--- config.mk ---
export PLATFORM = asap7
export DESIGN_NAME = invert_pipe
export DESIGN_NICKNAME = d
export VERILOG_FILES = /design/src/rtl/invert_pipe.sv
export SDC_FILE = /design/constraint.sdc
export NUM_CORES = 1
export LEC_CHECK = 0
export BUFFER_PORTS_ARGS = -buffer_cell BUFx3_ASAP7_75t_R
export CAP_MARGIN = 20
export CELL_PAD_IN_SITES_DETAIL_PLACEMENT = 0
export CELL_PAD_IN_SITES_GLOBAL_PLACEMENT = 1
export CORE_AREA = 0.5 0.5 9.6 9.8
export CORNER = BC
export DETAILED_ROUTE_END_ITERATION = 6
export DIE_AREA = 0 0 10.1 10.3
export PLACE_DENSITY = 0.66
export SYNTH_ARGS = -nofsm -noshare
export SYNTH_HDL_FRONTEND = slang
export SYNTH_SLANG_ARGS = --single-unit
--- constraint.sdc ---
# times in ps, capacitances in fF
create_clock -name clk -period 209 [get_ports clk]
set_input_delay 41.8 -clock clk [delete_from_list [all_inputs] [get_ports clk]]
set_output_delay 41.8 -clock clk [all_outputs]
set_load 1 [all_outputs]
--- src/rtl/invert_pipe.sv ---
// Fixed-latency delay line with launch-time inversion, in-flight occupancy tracking and a
// saturating count of output-word transitions.
module invert_pipe #(
    parameter int unsigned      WIDTH     = 8,
    parameter int unsigned      DEPTH     = 3,
    parameter logic [WIDTH-1:0] INV_MASK  = {WIDTH{1'b1}},
    parameter logic [WIDTH-1:0] RESET_VAL = {WIDTH{1'b0}},
    parameter int unsigned      CNT_W     = 8,
    localparam int unsigned     OCC_W     = $clog2(DEPTH + 1)
) (
    input  logic             clk,
    input  logic             rst,
    input  logic             in_valid,
    input  logic [WIDTH-1:0] in_data,
    input  logic             inv_en,
    input  logic             flush,
    input  logic             cnt_clr,
    output logic             out_valid,
    output logic [WIDTH-1:0] out_data,
    output logic [OCC_W-1:0] occupancy,
    output logic [CNT_W-1:0] toggles
);

    logic [DEPTH-1:0] stg_valid_q, stg_valid_d;
    logic [WIDTH-1:0] stg_data_q [DEPTH];
    logic [WIDTH-1:0] stg_data_d [DEPTH];
    logic [OCC_W-1:0] occ_q, occ_d;
    logic             out_valid_q;
    logic [WIDTH-1:0] out_data_q, out_data_d;
    logic [CNT_W-1:0] toggles_q, toggles_d;
    logic             deliver;

    always_comb begin
        stg_valid_d[0] = in_valid & ~flush;
        stg_data_d[0]  = in_data ^ (inv_en ? INV_MASK : {WIDTH{1'b0}});
        for (int k = 1; k < int'(DEPTH); k++) begin
            stg_valid_d[k] = stg_valid_q[k-1] & ~flush;
            stg_data_d[k]  = stg_data_q[k-1];
        end
    end

    always_comb begin
        occ_d = '0;
        for (int k = 0; k < int'(DEPTH); k++) begin
            occ_d = occ_d + OCC_W'(stg_valid_d[k]);
        end
    end

    // A flush also swallows the word that would have been delivered on the same edge.
    assign deliver = stg_valid_q[DEPTH-1] & ~flush;

    always_comb begin
        out_data_d = out_data_q;
        if (deliver) begin
            out_data_d = stg_data_q[DEPTH-1];
        end
        toggles_d = toggles_q;
        if (cnt_clr) begin
            toggles_d = '0;
        end else if ((out_data_d != out_data_q) && (toggles_q != {CNT_W{1'b1}})) begin
            toggles_d = toggles_q + CNT_W'(1);
        end
    end

    always_ff @(posedge clk or posedge rst) begin
        if (rst) begin
            stg_valid_q <= '0;
            for (int k = 0; k < int'(DEPTH); k++) begin
                stg_data_q[k] <= '0;
            end
            occ_q       <= '0;
            out_valid_q <= 1'b0;
            out_data_q  <= RESET_VAL;
            toggles_q   <= '0;
        end else begin
            stg_valid_q <= stg_valid_d;
            for (int k = 0; k < int'(DEPTH); k++) begin
                stg_data_q[k] <= stg_data_d[k];
            end
            occ_q       <= occ_d;
            out_valid_q <= deliver;
            out_data_q  <= out_data_d;
            toggles_q   <= toggles_d;
        end
    end

    assign out_valid = out_valid_q;
    assign out_data  = out_data_q;
    assign occupancy = occ_q;
    assign toggles   = toggles_q;

endmodule

; ---- After elaboration in Yosys (flattened, before gate mapping)
; Cells that the tools add are included.
[word_totals]
mem_bits_rw = 0
latch_bits = 0
ff_bits = 46
mem_bits_ro = 0
n_memories = 0
input_bits = 14
[op_classes]
muxes = 4
eq_ne = 2
bitwise_logic = 6
shifts = 0
div = 0
reduce_logical = 2
add_sub_neg = 3
n_lt_le_gt_ge = 0
n_mul = 0
[op_table]
columns = cell, count
row1 = 2-to-1 mux 8 bit, 4
row2 = "adder 8 x 1 -> 8 bit, second input constant", 1
row3 = != test 8 bit, 1
row4 = "!= test 8 bit, second input constant", 1
row5 = XOR 8 bit, 1
row6 = bitwise AND 1 bit, 4
row7 = adder 1 x 1 -> 2 bit, 1
row8 = adder 2 x 1 -> 2 bit, 1
row9 = nonzero test 2 bit, 1
row10 = logical AND 1 bit, 1
row11 = inverter 1 bit, 1

; ---- Logic depth before layout (Yosys ltp)
; Gate-level depths: netlist (run 1).
[logic_depth]
ltp_word = 7
mapped_depth = 7
mapped_depth_nobuf = 6

; ---- Worst setup path after synthesis (run 1)
; Ideal clock, no wire load.
[synth_timing]
path_kind = flip-flop to flip-flop
startpoint = register toggles_q[0], in the netlist toggles[0]
endpoint = register toggles_q[4], in the netlist toggles[4]
arrival_ps = 183.5
n_path_buf = 0
period_less_slack_ps = 198.3
stages_incl_launch_ff = 7
slack_ps = 10.7
required_time_ps = 194.2
setup_ps = 14.8
path_cell_list = DFFASRHQNx1 > OR5x1 > OR3x2 > NOR2x2 > OR3x2 > OR3x1 > AND3x2
[synth_between]
elab_chain_cells = 3
elab_cells_between_ends = 6
cone_classes = add/sub: 1 / eq/ne: 1 / mux: 2 / reduce/logical: 2
[synth_lines]
columns = element, line_no
row1 = start: declaration, 30  ; logic [CNT_W-1:0] toggles_q, toggles_d;
row2 = start signal: assignment, 83  ; toggles_q <= toggles_d;
row3 = adder 8 x 1 -> 8 bit / != test 8 bit (equally long branches), "61, 60"
row4 = 2-to-1 mux 8 bit / logical AND 1 bit (equally long branches), 60  ; end else if ((out_data_d != out_data_q) && (toggles_q != {CNT_W{1'b1}})) begin
row5 = 2-to-1 mux 8 bit / nonzero test 2 bit (equally long branches), n/a
; Parallel ways exist; a longest one is shown, timed or not. The select of a mux whose other input is x is not followed.
; A chain may end at the register's enable or synchronous reset.

; ---- Worst setup path in the final report (run 1)
[layout_timing]
startpoint = register toggles_q[3], in the netlist toggles[3]
endpoint = register toggles_q[4], in the netlist toggles[4]
; Same word-level chain as after synthesis.

==> metrics.txt, run 1 <==
status=completed; I/O pin count=33; TritonRoute pass-1 iters=2; grt ovf=0; Async SR Flop Fraction=100.0%; Syn. warnings=1; area grow syn2layout=28.70%; crit share post-route=93.65%; port bufs=32; Seq/Total Area, Yosys=62.52%; clk buf depth=2; WL/cell=1.059 um; Yosys reg bits=46; area of the core=82.79 sq um; HPWL after detailed placement=261.9 um; setup TNS=0 ps; largest net degree at the start of global routing=47; # diodes=0; Post-CTS Hold Buffers=0; total track usage=4.600%; TritonCTS Sinks=46; Final setup viols=0; Leakage=16.04 nW; Hold Vio Cnt, Final=0; Max Cap Violations=0; drt total wl=339 um; RSZ-0062 raised after global routing=no; max frequency=5.109 GHz; Primary FF master, synth=DFFASRHQNx1; post-synthesis cell count=162; Worst setup EP type=flip-flop; die height=10.30 um; detailed-route via count=1562; die width=10.10 um; first-pass GRT wire length=617 um; startpoint types=flip-flop; layout cell share with drive strength beyond 1=35.32%; reg2reg path depth=6; worst min-delay path category=input port to flip-flop; peak supply drop=4.297 mV; Layout Nets=265; H-tree depth=2; Clock Skew=3.556 ps; DRT antenna net count=0; vias in the first global route=1521; Setup CP Type=flip-flop to flip-flop; min Tclk post-route=195.7 ps; Worst-Margin Slew=98.73 ps; Arrival @ worst endpoint=226 ps; row cnt=34; die area=104.0 sq um; # resized after CTS=0; Reg clk slew, reported paths=31 ps; initial DRC count=12; Max-slew headroom=69.15%; later-pin clock latency in the skew report=41 ps; max-slew violation count=0; hold endpoint=stg_valid_q[2]; Yosys cell types=27; Placed Cells=311; CTS Root Cell=BUFx2; CTS tree=done; FF-to-FF End=toggles[4]; CP Max Fanout=5; R2R Setup Slk=13 ps; PwrDens=17420 nW/um^2; Worst Hold Launch=flush; WP data required=240 ps; postcts setup bufs=0; syn avg cell area=0.1722 sq um; WHS Path Cells=2; worst reg2reg startpoint=toggles[3]; total CTS buffers=5; Initial Util=33.69%; routed vias/inst=4.881; DRC viols=0; gpl congestion=0.5060; Synth Cell Area=27.89 sq um; Layout Cells excl Fill=320
## routing by layer
metal | up-vias | routed length [um] | global-route usage [%]
M3 | 50 | 164 | 8.801
M6 | 0 | 0 | 0
M2 | 863 | 138 | 10.11
M1 | 634 | - | -
M5 | 0 | 14 | 1.945
M7 | - | 0 | 0
M4 | 15 | 23 | 1.874
## cell type report
class / count / area (sq um)
clock buffers: 6 / 0.5978
clock inverters: 2 / 0.1895
fillers: 439 / 46.89
inverters: 39 / 1.823
multi-input cells: 72 / 8.281
flip-flops and latches: 46 / 17.44
well taps: 68 / 1.983
tie cells: 46 / 2.012
repair buffers: 41 / 3.572
## worst max-delay path by stage
stage | to | slack (ps) | from | depth (start not counted)
after floorplan | toggles[4] | 11 | toggles[0] | 6
after global routing | toggles[4] | 8 | out_data[5] | 7
after CTS | toggles[4] | 13 | toggles[3] | 6
after detailed placement | toggles[4] | 16 | toggles[3] | 6
after global placement | toggles[4] | 17 | toggles[4] | 6
final | toggles[4] | 13 | toggles[3] | 6
## critical path, stage by stage, from the launching register on
cell and delay (ps):
DFFASRHQNx1 47, OR5x1 43, OR3x2 32, NOR2x2 12, OR3x2 18, OR3x1 13
AND3x2 19
## power by group
part / total (mW) / internal, mW / leakage, nW / switching [mW]
clock: 0.183 / 0.0729 / 0.593 / 0.110
sequential: 0.314 / 0.295 / 5.26 / 0.0185
combinational: 0.128 / 0.0662 / 10.2 / 0.0621
total: 0.625 / 0.435 / 16.0 / 0.191
## state kept, by name, indices dropped and copies added (netlist names)
signal,flops
out_valid,1
stg_valid_q,3
occupancy,2
toggles,8
stg_data_q,8
out_data,8
stg_data_d,16
## cell families (layout without fill, tap and decap cells)
group           after synthesis  after routing  synth area share [%]
xor+xnor                     10             10                 5.750
flops                        46             46                 62.52
simple gates                 32             32                 10.87
fa+ha+maj                     1              1                0.4705
compound gates               29             29                 12.60
buf+inv                      43             88                 7.632
other cells                   1             46                0.1568
## per-stage QoR
step / instance area (sq um) / hold slack, ps / total power [mW] / worst slack, ps / util (%)
floorplan: 29.86 / 30.83 / 0.4116 / 10.72 / -
global placement: 35.04 / 30.92 / 0.4500 / 16.77 / 42.32
detailed placement: 35.04 / 31.15 / 0.4510 / 15.84 / 42.32
CTS: 35.82 / 1.441 / 0.6333 / 12.85 / 43.27
global route: 35.90 / 2.247 / 0.6497 / 8.206 / 43.36
finish: 35.90 / 6.294 / 0.6252 / 13.27 / 43.36
## synthesized netlist by cell type, types with 3 or more instances
cell	count	area (sq um)
AO22x1	4	0.5249
BUFx2	3	0.2187
DFFASRHQNx1	46	17.44
INVx1	31	1.356
INVx2	8	0.4666
NAND2x1	8	0.6998
NOR2x1	5	0.4374
OA211x2	3	0.3499
OA21x2	9	0.9185
OAI21x1	7	0.8165
OAI22x1	4	0.5832
OR3x1	5	0.4374
OR4x1	3	0.3062
XOR2x2	8	1.283
## placed cells by master, fill, tap and decap left out
cell type,count
INVx5,1
OA211x2,3
AND3x1,1
INVx4,1
BUFx2,6
AND2x2,2
AOI21x1,1
OAI21x1,7
MAJx2,1
OAI22x1,4
OR2x2,2
DFFASRHQNx1,46
XNOR2x2,2
NOR2x2,2
NAND2x1,8
XOR2x2,8
AOI221x1,1
NOR2x1,5
BUFx3,40
OA21x2,9
AO22x1,4
OR5x1,1
OR3x1,5
OR3x2,2
AND3x2,1
BUFx12,1
INVx1,31
INVx2,8
TIEHIx1,46
OR4x1,3
(Power assumes the default switching activity.)
==> run 2, diff against run 1 <==
--- a/config.mk
+++ b/config.mk
@@ -9,11 +9,12 @@
 export CAP_MARGIN = 20
 export CELL_PAD_IN_SITES_DETAIL_PLACEMENT = 0
 export CELL_PAD_IN_SITES_GLOBAL_PLACEMENT = 1
-export CORE_AREA = 0.5 0.5 9.6 9.8
+export CORE_AREA = 0.5 0.5 8.8 9
 export CORNER = BC
 export DETAILED_ROUTE_END_ITERATION = 6
-export DIE_AREA = 0 0 10.1 10.3
-export PLACE_DENSITY = 0.66
+export DIE_AREA = 0 0 9.3 9.5
+export HOLD_SLACK_MARGIN = 3.0
+export PLACE_DENSITY = 0.73
 export SYNTH_ARGS = -nofsm -noshare
 export SYNTH_HDL_FRONTEND = slang
 export SYNTH_SLANG_ARGS = --single-unit
==> run 2 against run 1 <==
- combinational power is essentially flat
- clock power is 6% higher
- critical endpoint unchanged
- highest routed layer unchanged
- register-to-register slack improved by 4 ps
- clock skew up 0.50 ps
- global-route usage up 0.71 points
- total power is 1.8% higher
==> metrics.txt, run 2 (synthesized netlist as in run 1, its figures left out) <==
Final setup viols=0 (unchanged); Worst setup EP type=flip-flop; RSZ-0062 raised after global routing=no; crit share post-route=91.50% (-2.2 points); Bufs and invs on worst path=0 (unchanged); row cnt=31 (-8.8%); crit-path leading delay family=simple AND/OR/NAND/NOR gates; setup TNS=0 ps (unchanged); # diodes=0 (unchanged); layout cell share with drive strength beyond 1=35.06% (-0.26 points); Max-slew headroom=63.88% (-5.3 points); Hold Vio Cnt, Final=0 (unchanged); M3 routed WL=171 um (+4.3%); port bufs=32 (unchanged); DRC viols=0 (unchanged); Layout Nets=265 (unchanged); worst min-delay path category=input port to flip-flop; max incr delay on CP=52 ps (+4 ps); Setup CP Type=flip-flop to flip-flop; CP Max Fanout=5 (unchanged); first-pass GRT wire length=599 um (-2.9%); Layout Cells excl Fill=313 (-2.2%); Placed Cells=305 (-1.9%); WL M4=21 um (-8.7%); fin util=52.06% (+8.7 points); Reg clk slew, reported paths=27 ps (-4 ps); Arrival @ worst endpoint=221 ps (-6 ps); status=completed; routed vias/inst=5.003 (+2.5%); later-pin clock latency in the skew report=40 ps (about the same); area grow syn2layout=28.23%; total track usage=5.314% (+0.71 points); Worst-Margin Slew=115.6 ps (+16.86 ps); Max Cap Violations=0 (unchanged); Slowest-stage cell, CP=DFFASRHQNx1; area of the core=68.70 sq um (-17%); startpoint types=flip-flop; gpl congestion=0.5939 (+17%); die width=9.300 um (-7.9%); die height=9.500 um (-7.8%); max reg flops=16 (unchanged); most used cell, CP=OR3x2; detailed-route via count=1566 (+0.26%); CP Cell Sequence=OR5x1 > OR3x2 > NOR2x2 > OR3x2 > OR3x1 > AND3x2; routed length on M2=131 um (-5.1%); total CTS buffers=5 (unchanged); TritonCTS Sinks=46 (unchanged); peak supply drop=4.921 mV (+15%); CTS tree=done; clk buf depth=2 (unchanged); max-slew violation count=0 (unchanged); PwrDens=17790 nW/um^2 (+2.1%); WL/cell=1.073 um (+1.3%); DRT antenna net count=0 (unchanged); CTS Root Cell=BUFx2; max frequency=5.229 GHz (+2.4%); top sig layer=M5; H-tree depth=2 (unchanged); I/O pin count=33 (unchanged); # resized after CTS=0 (unchanged); grt ovf=0 (unchanged); Leakage=16.12 nW (+0.51%); WP data required=239 ps (about the same); most frequent cells in the layout=46 x DFFASRHQNx1, 46 x TIEHIx1, 40 x BUFx3; largest net degree at the start of global routing=47 (unchanged); Clock Skew=4.056 ps (+0.4997 ps); HPWL after detailed placement=254.7 um (-2.7%); drt total wl=336 um (-0.88%); die area=88.35 sq um (-15%); vias in the first global route=1452 (-4.5%); min Tclk post-route=191.2 ps (-4.497 ps); initial DRC count=8 (-4); TritonRoute pass-1 iters=4 (+2); Initial Util=40.60% (+6.9 points)
[run 2: worst paths after layout]
path	from	end	slack [ps]	depth (start not counted)
setup / recovery	toggles[1]	toggles[4]	18	6
hold / removal	flush	stg_valid_q[2]	9	2
setup reg to reg	toggles[1]	toggles[4]	18	6
hold reg to reg	stg_data_d[0]	stg_data_q[0]	28	1
max in group asynchronous	rst	stg_data_d[10]	153	3
min in group asynchronous	rst	stg_valid_q[0]	21	3
[run 2: through the flow]
step | hold WS, ps | worst slack [ps] | total power [mW] | instance area [sq um]
final | 8.845 | 17.77 | 0.6363 | 35.76
after global routing | 6.346 | 12.43 | 0.6580 | 35.76
after global placement | 30.86 | 22.77 | 0.4497 | 34.86
after CTS | 3.704 | 17.86 | 0.6416 | 35.69
after detailed placement | 31.05 | 20.33 | 0.4507 | 34.86
after floorplan | 30.83 | 10.72 | 0.4116 | 29.86
[run 2: final cells by class]
class	count	area, sq um
clock buffer	7	0.8311
sequential	46	17.44
fill	370	32.94
timing repair buffer	41	3.572
tie	46	2.012
tap	62	1.808
multi-input combinational	72	8.281
inverter	39	1.823
[run 2: per-layer routing]
layer / vias up / track usage (%)
M7: - / 0
M6: 0 / 0
M5: 0 / 1.811
M4: 19 / 2.395
M3: 59 / 10.42
M2: 855 / 11.50
M1: 633 / -
[run 2: where the power goes]
part	switching (mW)	internal, mW
combinational	0.0624	0.0663
clock	0.0965	0.0972
sequential	0.0184	0.295
[run 2: what timing repair did]
action | CTS | global route
setup buffers | 0 | 0
hold buffers | 0 | 1
endpoints found under the hold margin | 0 | 1
==> run 3, diff against run 2 <==
==> constraint.sdc (replaced) <==
# times in ps, capacitances in fF
create_clock -name clk -period 236 [get_ports clk]
set_input_delay 47.2 -clock clk [delete_from_list [all_inputs] [get_ports clk]]
set_output_delay 47.2 -clock clk [all_outputs]
set_load 1 [all_outputs]
==> run 3 against run 2 <==
- setup slack improved by 9.4 ps
- largest power group unchanged
- critical path type unchanged
- critical path depth did not move
- sequential power fell by 11%
- via count up 0.45%
- final cell count is 1.6% lower
- largest cell class unchanged
- highest routed layer unchanged
==> metrics.txt, run 3 (synthesized netlist as in run 1, its figures left out) <==
first-pass GRT wire length=615 um (+2.7%); total track usage=5.492% (+0.18 points); Worst-Margin Slew=116.3 ps (+0.7200 ps); peak supply drop=3.625 mV (-26%); startpoint types=flip-flop; layout cell share with drive strength beyond 1=33.74% (-1.3 points); gpl congestion=0.5719 (-3.7%); WL/cell=1.123 um (+4.6%); TritonRoute pass-1 iters=2 (-2); Hold Vio Cnt, Final=0 (unchanged); WL M4=24 um (+14%); Psw=165.2 uW (-6.9%); Slowest-stage cell, CP=DFFASRHQNx1; setup TNS=0 ps (unchanged); CP Max Fanout=5 (unchanged); Arrival @ worst endpoint=239 ps (+18 ps); die height=9.500 um (unchanged); clock share of power=29.6% (-0.9 points); I/O pin count=33 (unchanged); initial DRC count=9 (+1); max frequency=4.788 GHz (-8.4%); max incr delay on CP=56 ps (+5 ps); min Tclk post-route=208.9 ps (+17.62 ps); RSZ-0062 raised after global routing=no; Clock Skew=4.050 ps (-0.006120 ps); CTS tree=done; later-pin clock latency in the skew report=41 ps (about the same); die area=88.35 sq um (unchanged); grt ovf=0 (unchanged); Worst setup EP type=flip-flop; drt total wl=346 um (+3.0%); worst min-delay path category=input port to flip-flop; Post-CTS Hold Buffers=0 (unchanged); row cnt=31 (unchanged); area grow syn2layout=26.55%; Net Sw Frac=29.70% (+1.8 points); total CTS buffers=5 (unchanged); # diodes=0 (unchanged); placed cell area=34.48 sq um (-1.1%); postcts setup bufs=0 (unchanged); detailed-route via count=1573 (+0.45%); routed length on M2=131 um (unchanged); area of the core=68.70 sq um (unchanged); max reg flops=16 (unchanged); Reg clk slew, reported paths=30 ps (+3 ps); CP Cell Sequence=OR5x1 > OR3x2 > NOR2x2 > OR3x2 > OR3x1 > AND3x2; Leakage=15.30 nW (-5.1%); crit share post-route=88.50% (-3.0 points); max-slew violation count=0 (unchanged); die width=9.300 um (unchanged); Bufs and invs on worst path=0 (unchanged); TritonCTS Sinks=46 (unchanged); DRC viols=0 (unchanged); routed vias/inst=5.107 (+2.1%); status=completed; Initial Util=40.60% (unchanged); clk buf depth=2 (unchanged); M3 routed WL=179 um (+4.7%); most frequent cells in the layout=46 x DFFASRHQNx1, 46 x TIEHIx1, 34 x BUFx3; vias in the first global route=1449 (-0.21%); HPWL after detailed placement=270.4 um (+6.2%); largest net degree at the start of global routing=30 (-36%); Setup CP Type=flip-flop to flip-flop; PwrDens=15760 nW/um^2 (-11%); Reg power frac=49.9% (+0.6 points); Final setup viols=0 (unchanged); combinational power share=20.5% (+0.3 points); Max Cap Violations=0 (unchanged); crit-path leading delay family=simple AND/OR/NAND/NOR gates; port bufs=32 (unchanged); Layout Nets=259 (-2.3%); DRT antenna net count=0 (unchanged); internal power=391.0 uW (-15%); H-tree depth=2 (unchanged); WP data required=266 ps (+28 ps); most used cell, CP=OR3x2; Max-slew headroom=63.65% (-0.22 points); CTS Root Cell=BUFx2; Design Area, Final=35.30 sq um (-1.3%); # resized after CTS=0 (unchanged)
run 3: final cells by class:
cell class	instances	area [sq um]
multi-input cells	72	8.281
clock inverters	1	0.1021
tie cells	46	2.012
repair buffers	35	3.120
fillers	369	33.40
well taps	62	1.808
inverters	39	1.823
clock buffers	7	0.7144
flip-flops and latches	46	17.44
run 3: path summary, 6_finish.rpt:
check                      cells past startpoint  slack [ps]     startpoint             end
setup / recovery                               6          27     toggles[2]      toggles[4]
hold / removal                                 2           8        cnt_clr      toggles[1]
setup reg to reg                               6          27     toggles[2]      toggles[4]
hold reg to reg                                1          28  stg_data_d[4]   stg_data_q[4]
max in group asynchronous                      3         141            rst  stg_valid_q[1]
min in group asynchronous                      2          26            rst    occupancy[0]
run 3: metal layers:
layer / vias to the layer above / share of wire [%] / GRT usage, %
M5: 0 / 2.9 / 2.056
M4: 21 / 6.9 / 2.257
M2: 857 / 38 / 11.75
M6: 0 / 0 / 0
M1: 622 / - / -
M3: 73 / 52 / 10.93
M7: - / 0 / 0
run 3: stage by stage:
step           power, mW  setup WS, ps  std cells  hold WS, ps  util (%)
6_report          0.5562         27.15        308        8.254     51.38
4_1_cts           0.5605         28.76        308        6.814     51.38
3_3_place_gp      0.3985         33.48        300        30.87     50.19
5_1_grt           0.5744         24.01        308        6.488     51.38
2_1_floorplan     0.3645         37.72        207        30.83         -
3_5_place_dp      0.3996         32.16        300        31.22     50.19
run 3: power groups by stage:
stage,clock (mW),combinational [mW],sequential [mW]
finish,0.165,0.114,0.278
global route,0.175,0.120,0.279
CTS,0.168,0.115,0.278
detailed placement,0,0.115,0.285
global placement,0,0.114,0.285
floorplan,0,0.0799,0.285
